### src/rtl/multicycle_controller_if.sv
// Control bundle between the multicycle controller and the shared datapath.
// The master side is the controller; the slave side is the datapath/IR.
interface multicycle_controller_if;
  logic [6:0] op;
  logic [2:0] funct3;
  logic       funct7b5;
  logic       Zero;
  logic       PCWrite;
  logic       AdrSrc;
  logic       MemWrite;
  logic       IRWrite;
  logic       RegWrite;
  logic [1:0] ResultSrc;
  logic [1:0] ALUSrcA;
  logic [1:0] ALUSrcB;
  logic [2:0] ALUControl;
  logic [1:0] ImmSrc;
  logic       InstrDone;
  logic [3:0] State;

  modport master (
    input  op, funct3, funct7b5, Zero,
    output PCWrite, AdrSrc, MemWrite, IRWrite, RegWrite, ResultSrc,
           ALUSrcA, ALUSrcB, ALUControl, ImmSrc, InstrDone, State
  );

  modport slave (
    output op, funct3, funct7b5, Zero,
    input  PCWrite, AdrSrc, MemWrite, IRWrite, RegWrite, ResultSrc,
           ALUSrcA, ALUSrcB, ALUControl, ImmSrc, InstrDone, State
  );
endinterface

### src/rtl/multicycle_controller.sv
// Main control FSM of the multicycle RISC-V core: steps the shared ALU, memory
// port and register file through fetch/decode/execute/memory/writeback phases.
module multicycle_controller (
  input  logic                          clk,
  input  logic                          reset,
  multicycle_controller_if.master       bus
);

  typedef enum logic [3:0] {
    S_FETCH    = 4'd0,
    S_DECODE   = 4'd1,
    S_MEMADR   = 4'd2,
    S_MEMREAD  = 4'd3,
    S_MEMWB    = 4'd4,
    S_MEMWRITE = 4'd5,
    S_EXECR    = 4'd6,
    S_ALUWB    = 4'd7,
    S_EXECI    = 4'd8,
    S_JAL      = 4'd9,
    S_BEQ      = 4'd10
  } state_e;

  typedef enum logic [1:0] {
    ALUOP_ADD   = 2'b00,
    ALUOP_SUB   = 2'b01,
    ALUOP_FUNCT = 2'b10
  } aluop_e;

  localparam logic [6:0] OP_LOAD  = 7'b0000011;
  localparam logic [6:0] OP_STORE = 7'b0100011;
  localparam logic [6:0] OP_RTYPE = 7'b0110011;
  localparam logic [6:0] OP_ITYPE = 7'b0010011;
  localparam logic [6:0] OP_JAL   = 7'b1101111;
  localparam logic [6:0] OP_BEQ   = 7'b1100011;

  state_e     state_q, state_d;
  state_e     dec_state;
  aluop_e     alu_op;
  logic       legal;
  logic       pc_write, adr_src, mem_write, ir_write, reg_write, instr_done;
  logic [1:0] result_src, alu_src_a, alu_src_b;
  logic [1:0] imm_src;
  logic [2:0] alu_ctl;

  always_ff @(posedge clk) begin
    if (!reset) state_q <= S_FETCH;
    else        state_q <= state_d;
  end

  // While reset is held the datapath sees the FETCH decode with enables gated off.
  assign dec_state = reset ? state_q : S_FETCH;

  always_comb begin
    state_d    = S_FETCH;
    alu_op     = ALUOP_ADD;
    legal      = 1'b1;
    pc_write   = 1'b0;
    adr_src    = 1'b0;
    mem_write  = 1'b0;
    ir_write   = 1'b0;
    reg_write  = 1'b0;
    instr_done = 1'b0;
    result_src = 2'b00;
    alu_src_a  = 2'b00;
    alu_src_b  = 2'b00;
    unique case (dec_state)
      S_FETCH: begin
        state_d    = S_DECODE;
        ir_write   = 1'b1;
        alu_src_b  = 2'b10;
        result_src = 2'b10;
        pc_write   = 1'b1;
      end
      S_DECODE: begin
        alu_src_a = 2'b01;
        alu_src_b = 2'b01;
        unique case (bus.op)
          OP_LOAD, OP_STORE: state_d = S_MEMADR;
          OP_RTYPE:          state_d = S_EXECR;
          OP_ITYPE:          state_d = S_EXECI;
          OP_JAL:            state_d = S_JAL;
          OP_BEQ:            state_d = S_BEQ;
          default: begin
            state_d    = S_FETCH;
            instr_done = 1'b1;
          end
        endcase
      end
      S_MEMADR: begin
        state_d   = bus.op[5] ? S_MEMWRITE : S_MEMREAD;
        alu_src_a = 2'b10;
        alu_src_b = 2'b01;
      end
      S_MEMREAD: begin
        state_d = S_MEMWB;
        adr_src = 1'b1;
      end
      S_MEMWB: begin
        result_src = 2'b01;
        reg_write  = 1'b1;
        instr_done = 1'b1;
      end
      S_MEMWRITE: begin
        adr_src    = 1'b1;
        mem_write  = 1'b1;
        instr_done = 1'b1;
      end
      S_EXECR: begin
        state_d   = S_ALUWB;
        alu_src_a = 2'b10;
        alu_op    = ALUOP_FUNCT;
      end
      S_EXECI: begin
        state_d   = S_ALUWB;
        alu_src_a = 2'b10;
        alu_src_b = 2'b01;
        alu_op    = ALUOP_FUNCT;
      end
      S_ALUWB: begin
        reg_write  = 1'b1;
        instr_done = 1'b1;
      end
      S_JAL: begin
        state_d   = S_ALUWB;
        alu_src_a = 2'b01;
        alu_src_b = 2'b10;
        pc_write  = 1'b1;
      end
      S_BEQ: begin
        alu_src_a  = 2'b10;
        alu_op     = ALUOP_SUB;
        pc_write   = bus.Zero;
        instr_done = 1'b1;
      end
      default: legal = 1'b0;
    endcase
  end

  always_comb begin
    alu_ctl = 3'b000;
    unique case (alu_op)
      ALUOP_SUB: alu_ctl = 3'b001;
      ALUOP_FUNCT: begin
        unique case (bus.funct3)
          3'b000:  alu_ctl = (bus.op[5] & bus.funct7b5) ? 3'b001 : 3'b000;
          3'b010:  alu_ctl = 3'b101;
          3'b110:  alu_ctl = 3'b011;
          3'b111:  alu_ctl = 3'b010;
          default: alu_ctl = 3'b000;
        endcase
      end
      default: alu_ctl = 3'b000;
    endcase
  end

  always_comb begin
    imm_src = 2'b00;
    unique case (bus.op)
      OP_STORE: imm_src = 2'b01;
      OP_BEQ:   imm_src = 2'b10;
      OP_JAL:   imm_src = 2'b11;
      default:  imm_src = 2'b00;
    endcase
  end

  assign bus.PCWrite    = pc_write & reset;
  assign bus.MemWrite   = mem_write & reset;
  assign bus.IRWrite    = ir_write & reset;
  assign bus.RegWrite   = reg_write & reset;
  assign bus.InstrDone  = instr_done & reset;
  assign bus.AdrSrc     = adr_src;
  assign bus.ResultSrc  = result_src;
  assign bus.ALUSrcA    = alu_src_a;
  assign bus.ALUSrcB    = alu_src_b;
  assign bus.ALUControl = alu_ctl;
  assign bus.ImmSrc     = legal ? imm_src : 2'b00;
  assign bus.State      = state_q;

endmodule

### src/flat_wrapper.sv
// flat-port wrapper written by rule: the top's interface ports become plain ports
module multicycle_controller_flat 
  (clk, reset, bus_op, bus_funct3, bus_funct7b5, bus_Zero, bus_PCWrite, bus_AdrSrc, bus_MemWrite, bus_IRWrite, bus_RegWrite, bus_ResultSrc, bus_ALUSrcA, bus_ALUSrcB, bus_ALUControl, bus_ImmSrc, bus_InstrDone, bus_State);
  multicycle_controller_if bus_i ();
  input  logic clk;
  input  logic reset;
  input wire logic [$bits(bus_i.op)-1:0] bus_op;
  input wire logic [$bits(bus_i.funct3)-1:0] bus_funct3;
  input wire logic [$bits(bus_i.funct7b5)-1:0] bus_funct7b5;
  input wire logic [$bits(bus_i.Zero)-1:0] bus_Zero;
  output wire logic [$bits(bus_i.PCWrite)-1:0] bus_PCWrite;
  output wire logic [$bits(bus_i.AdrSrc)-1:0] bus_AdrSrc;
  output wire logic [$bits(bus_i.MemWrite)-1:0] bus_MemWrite;
  output wire logic [$bits(bus_i.IRWrite)-1:0] bus_IRWrite;
  output wire logic [$bits(bus_i.RegWrite)-1:0] bus_RegWrite;
  output wire logic [$bits(bus_i.ResultSrc)-1:0] bus_ResultSrc;
  output wire logic [$bits(bus_i.ALUSrcA)-1:0] bus_ALUSrcA;
  output wire logic [$bits(bus_i.ALUSrcB)-1:0] bus_ALUSrcB;
  output wire logic [$bits(bus_i.ALUControl)-1:0] bus_ALUControl;
  output wire logic [$bits(bus_i.ImmSrc)-1:0] bus_ImmSrc;
  output wire logic [$bits(bus_i.InstrDone)-1:0] bus_InstrDone;
  output wire logic [$bits(bus_i.State)-1:0] bus_State;
  assign bus_i.op = bus_op;
  assign bus_i.funct3 = bus_funct3;
  assign bus_i.funct7b5 = bus_funct7b5;
  assign bus_i.Zero = bus_Zero;
  assign bus_PCWrite = bus_i.PCWrite;
  assign bus_AdrSrc = bus_i.AdrSrc;
  assign bus_MemWrite = bus_i.MemWrite;
  assign bus_IRWrite = bus_i.IRWrite;
  assign bus_RegWrite = bus_i.RegWrite;
  assign bus_ResultSrc = bus_i.ResultSrc;
  assign bus_ALUSrcA = bus_i.ALUSrcA;
  assign bus_ALUSrcB = bus_i.ALUSrcB;
  assign bus_ALUControl = bus_i.ALUControl;
  assign bus_ImmSrc = bus_i.ImmSrc;
  assign bus_InstrDone = bus_i.InstrDone;
  assign bus_State = bus_i.State;
  multicycle_controller u_core (.clk(clk), .reset(reset), .bus(bus_i));
endmodule
### config.mk
export PLATFORM = ihp-sg13g2
export DESIGN_NAME = multicycle_controller_flat
export DESIGN_NICKNAME = d
export VERILOG_FILES = /design/src/rtl/multicycle_controller_if.sv /design/src/rtl/multicycle_controller.sv /design/src/flat_wrapper.sv
export SDC_FILE = /design/constraint.sdc
export NUM_CORES = 1
export LEC_CHECK = 0
export ABC_CLOCK_PERIOD_IN_PS = 800
export BUFFER_PORTS_ARGS = -buffer_cell sg13g2_buf_2
export CORE_AREA = 17 17 80 83
export DETAILED_ROUTE_END_ITERATION = 8
export DIE_AREA = 0 0 97 100
export GPL_ROUTABILITY_DRIVEN = 1
export GPL_TIMING_DRIVEN = 0
export PLACE_DENSITY = 0.58
export SYNTH_ARGS = -nofsm -noshare
export SYNTH_HDL_FRONTEND = slang
export SYNTH_SLANG_ARGS = --single-unit
export TNS_END_PERCENT = 10
### constraint.sdc
create_clock -name clk -period 0.8 [get_ports clk]
set_input_delay 0.08 -clock clk [delete_from_list [all_inputs] [get_ports clk]]
set_output_delay 0.08 -clock clk [all_outputs]
set_load 0.1 [all_outputs]
Word level (Yosys, flattened, before mapping)
Index checks and enable logic that the tools add are counted.
{ "totals": {"latch_bits": 0, "ramBits": 0, "memories": 0, "mem_bits_ro": 0, "inputBits": 14, "elab_cells": 63, "output_inout_bits": 21, "reg_bits": 4} }
{ "op_classes": {"addsub": 0, "reduce_logical": 14, "div": 0, "eq_ne": 21, "shift": 0, "n_bitwise": 6, "mux": 21, "n_lt_le_gt_ge": 0, "mul": 0} }
{ "ops": {"columns": ["operator", "n"], "rows": [
  ["$pmux 4 s5", 2],
  ["$eq 4x3->1 const B", 4],
  ["$pmux 2 s2", 4],
  ["$eq 7x6->1 const B", 2],
  ["$eq 7x7->1 const B", 2],
  ["$eq 4x4->1 const B", 3],
  ["$pmux 3 s4", 1],
  ["$reduce_or 2->1", 6],
  ["$reduce_or 11->1", 1],
  ["$eq 4x2->1 const B", 2],
  ["$reduce_or 4->1", 2],
  ["$eq 7x2->1 const B", 1],
  ["$eq 7x5->1 const B", 1],
  ["$mux 1", 7],
  ["$and 1x1->1", 6],
  ["$eq 3x3->1 const B", 2],
  ["$pmux 2 s3", 1],
  ["$pmux 3 s2", 1],
  ["$reduce_or 3->1", 2],
  ["$reduce_or 6->1", 1],
  ["$eq 4x1->1 const B", 1],
  ["$logic_not 4->1", 1],
  ["$mux 4", 1],
  ["$pmux 1 s2", 2],
  ["other kinds (6)", 6]
]} }

Logic depth before layout (Yosys ltp)
{ "logic_depth": {"word_depth": 6, "mapped_depth": 5, "depth_no_buf": 4} }

Worst setup path before layout
OpenSTA, ideal clock, no wires.
{ "synth_path": {"kind": "register to output", "startpoint": "reg u_core.state_q[2], in the netlist u_core.bus.State[2]", "endpoint": "out bus_RegWrite", "path_buffers": 1, "stages_incl_launch_ff": 4, "setup_slack_ns": -1.073, "required_time_ns": 0.720, "t_arrival_ns": 1.793, "path_cell_list": "dfrbpq_1 -> buf_2 -> nand3b_1 -> nor3_1"} }
{ "synth_between": {"elab_chain_len": 5, "elab_cells_between_ends": 6, "classes_between": "eq/ne (2); mux (2); bitwise (1); reduce/logical (1)"} }
{ "synth_rtl": {"columns": ["item", "line_no", "source"], "rows": [
  ["from (decl)", "multicycle_controller.sv:36", "state_e state_q, state_d;"],
  ["from (signal assigned)", "multicycle_controller.sv:47", "else state_q <= state_d;"],
  ["$mux 4 (*)", "multicycle_controller.sv:51", "assign dec_state = reset ? state_q : S_FETCH;"],
  ["$eq 4x3->1", "multicycle_controller.sv:66", "unique case (dec_state)"],
  ["$reduce_or 2->1 (no line) (*)", null, null],
  ["$mux 1 (*)", "multicycle_controller.sv:66", null],
  ["$and 1x1->1 (*)", "multicycle_controller.sv:169", "assign bus.RegWrite = reg_write & reset;"],
  ["to (decl)", "flat_wrapper.sv:15", "output wire logic [$bits(bus_i.RegWrite)-1:0] bus_RegWrite;"]
]} }
Every way passes the cells marked *; elsewhere a longest branch is shown, timed or not.

Worst setup path in the final report
{ "layout_path": {"startpoint": "reg u_core.state_q[3], in the netlist u_core.bus.State[3]", "endpoint": "out bus_ALUControl[1]"} }
{ "layout_between": {"elab_chain_len": 6, "elab_cells_between_ends": 9, "classes_between": "eq/ne (5); mux (3); reduce/logical (1)"} }
{ "layout_rtl": {"columns": ["item", "line_no", "source"], "rows": [
  ["$mux 4 (*)", "multicycle_controller.sv:51", null],
  ["$eq 4x3->1 or $eq 4x4->1 (tied branches)", "multicycle_controller.sv:66", null],
  ["$reduce_or 2->1 (no line)", null, null],
  ["$pmux 2 s2 (*)", "multicycle_controller.sv:66", null],
  ["$eq 2x2->1 or $eq 2x1->1 (tied branches)", "multicycle_controller.sv:141", "unique case (alu_op)"],
  ["$pmux 3 s2 (*)", "multicycle_controller.sv:141", null],
  ["to (decl)", "flat_wrapper.sv:19", "output wire logic [$bits(bus_i.ALUControl)-1:0] bus_ALUControl;"]
]} }
Marks and branches as above.

==> impl_metrics.ini <==
[status]
status = complete, but fails checks
violations = negative setup slack

[place]
numPortBuffers = 34
place_congestion = 0.484
dpl_cell_area_um2 = 1570
placed_cells = 143
dp_slack_ns = -0.451
place_hpwl_mm = 2.71

[global_routing]
antenna_found_initial = 0
overflow = 0
grt_pass1_wl_mm = 5.91
metal4_usage_pct = 0
track_usage_pct = 5.56
grt_max_degree = 9
gr-max-usage-layer = Metal2
first_global_vias = 891
grt_use_metal2_pct = 15.5
use_metal3_pct = 7.90

[logic_synthesis]
synth_commonest_cells = 10 x nor2_1, 8 x nand2b_1, 8 x nor3_1, 8 x o21ai_1
ys.flop_type = dfrbpq_1
netlist_area_um2 = 1130
synthCells = 100
post-synth-top-count-cell = nor2_1
yosysTopAreaCell = dfrbpq_1
synth_seq_area_share_pct = 17.3
yosys_warnings = 1
yosys-top-cells-area = dfrbpq_1 17%, nand2b_1 6.4%, nor2_1 6.4%
ys_seq_elements = 4
yosysTopAreaCellShare_pct = 17.3
syn_avg_cell_area_um2 = 11.3
synth_cell_types = 30

[min_path]
holdCritPathClass = in2reg

[final_layout]
nFillCells = 238
largest_reg_flops = 4
instances_no_fill = 153
fin_area_um2 = 2090
drive_gt1_share_pct = 50.3
antenna_cells = 0
nets = 169
area_delta_synth_final_pct = 85.2

[pwr]
swShare_pct = 33.8
power.internal_w = 0.000490
switching_power_w = 0.000251
seq_power_share_pct = 38.1
ir_drop_uv = 1700
power_density_nw_per_um2 = 354
power_frac_comb_pct = 46.0
clkPwrFrac_pct = 15.9
p_leak_nw = 124

[route]
first_iter_violations = 62
ant_nets = 0
post_drt_wl_per_cell_um = 23.3
drt_wl_total_mm = 3.57
drc_errors = 0
first_pass_iters = 4
dr_total_vias = 850
viasPerCell = 5.56

[floorplanning]
std_cell_rows = 16
tap-cell-count = 0
fp.dieW_um = 97
start_util_pct = 30.0
ios = 35
coreArea_um2 = 3770
die_y_um = 100
fp.dieArea_um2 = 9700

[cts]
clock_sinks = 4
clk-insertion-delay-late_ns = 0.13
cts_tree = built
htreeDepth = 1
hold_buffers = 0
cts-root-buf = buf_2
clkTransAtPathRegs_ns = 0.03
clk_path_buf_depth = 2
cts-buffers-inserted = 3

[sta]
period_share_pct = 153
fmax_mhz = 818
setup_viol = 21
clock_skew_ns = 0.000776
rsz0062_at_grt = true
maxSlewViolCount = 0
final.setup.worst_slack_ns = -0.422
worstMarginPinSlew_ns = 0.216
fanout_violations = 0
finalHoldViolCount = 0
fin_crit_ns = 1.22
relSlewSlack_pct = 91.4

[worst_setup_path]
end_kind = output pin
critical_path.slowest_cell = dfrbpq_2
cp_common_cell = buf_8
critical_path_class = reg2out
critical_path.cell_chain = buf_8 -> buf_16 -> nand3b_1 -> o21ai_1 -> nand4_1 -> buf_1 -> nor2_2 -> buf_8
required_ns = 0.72
critPathArrivalTime_ns = 1.14
slowest_delay_ns = 0.19
path_max_fanout = 2
critPathLaunchType = register

[run]
maxCapViolations = 0
-- final timing paths --
kind | end | slack, ns | cells after the start | start
max reg2reg | u_core.bus.State[2] | -0.16 | 4 | u_core.bus.State[1]
max | bus_ALUControl[1] | -0.42 | 8 | u_core.bus.State[3]
min | u_core.bus.State[2] | 0.16 | 3 | bus_op[4]
min reg2reg | u_core.bus.State[3] | 0.46 | 3 | u_core.bus.State[0]
-- critical path, delay by kind of cell, from the launching register on --
family | cells | cell delay, ns
buf+inv | 4 | 0.38
flops | 1 | 0.19
compound gates | 1 | 0.07
simple gates | 3 | 0.37
-- layout make-up --
class                           count  area [µm²]  area share (%)
Inverter                            7        39.9            1.91
Buffer                              6        98.0            4.68
Multi-Input combinational cell     82         909            43.4
Clock buffer                        3        27.2            1.30
Sequential cell                     4         203            9.71
Timing Repair Buffer               47         787            37.6
Tie cell                            4        29.0            1.39
-- logic make-up after synthesis --
kind of cell,count (synthesis),synth area share [%]
AO/OA/AOI/OAI,20,18.0
multiplexers,1,1.61
XOR/XNOR,2,2.57
other,1,0.642
flip-flops,4,17.3
buffers and inverters,13,9.95
AND/OR/NAND/NOR,59,49.9
-- repair_timing --
action / 4_1_cts / 5_1_grt
pin swaps: 10 / 3
setup buffers: 7 / 0
resized for setup: 55 / 6
setup endpoints to repair: 21 / 22
endpoints found under the hold margin: 0 / 0
-- per-layer routing --
layer   up-vias  wire length, µm
Metal1      452                -
Metal2      388             2010
Metal3       10             1520
Metal4        0               39
Metal5        -                0
-- per-stage QoR --
stage               TNS (ns)  hold slack (ns)  util, %  total power, W
global placement       -2.83            0.300     40.4        0.000544
floorplan              -8.89            0.181        -        0.000478
global route           -6.65            0.166     55.5        0.000776
detailed placement     -5.16            0.303     41.6        0.000553
finish                 -5.06            0.161     55.5        0.000740
CTS                    -5.13            0.161     54.8        0.000740
-- power by group through the flow --
| stage | Combinational (W) | Sequential, W | Clock, W |
|---|---|---|---|
| after floorplan | 0.000177 | 0.000301 | 0 |
| after global placement | 0.000260 | 0.000284 | 0 |
| after detailed placement | 0.000268 | 0.000285 | 0 |
| after CTS | 0.000335 | 0.000282 | 0.000122 |
| after global routing | 0.000360 | 0.000282 | 0.000134 |
| final | 0.000341 | 0.000282 | 0.000117 |
-- layout by cell type (no fill, tap or decap), types with 5 or more instances in the layout --
cell type and n:
buf_1 6, buf_2 24, buf_8 20, inv_1 6, nand2b_1 7, nor2_1 6
nor3_2 5, o21ai_1 8
Power figures use the tool's default switching activity.
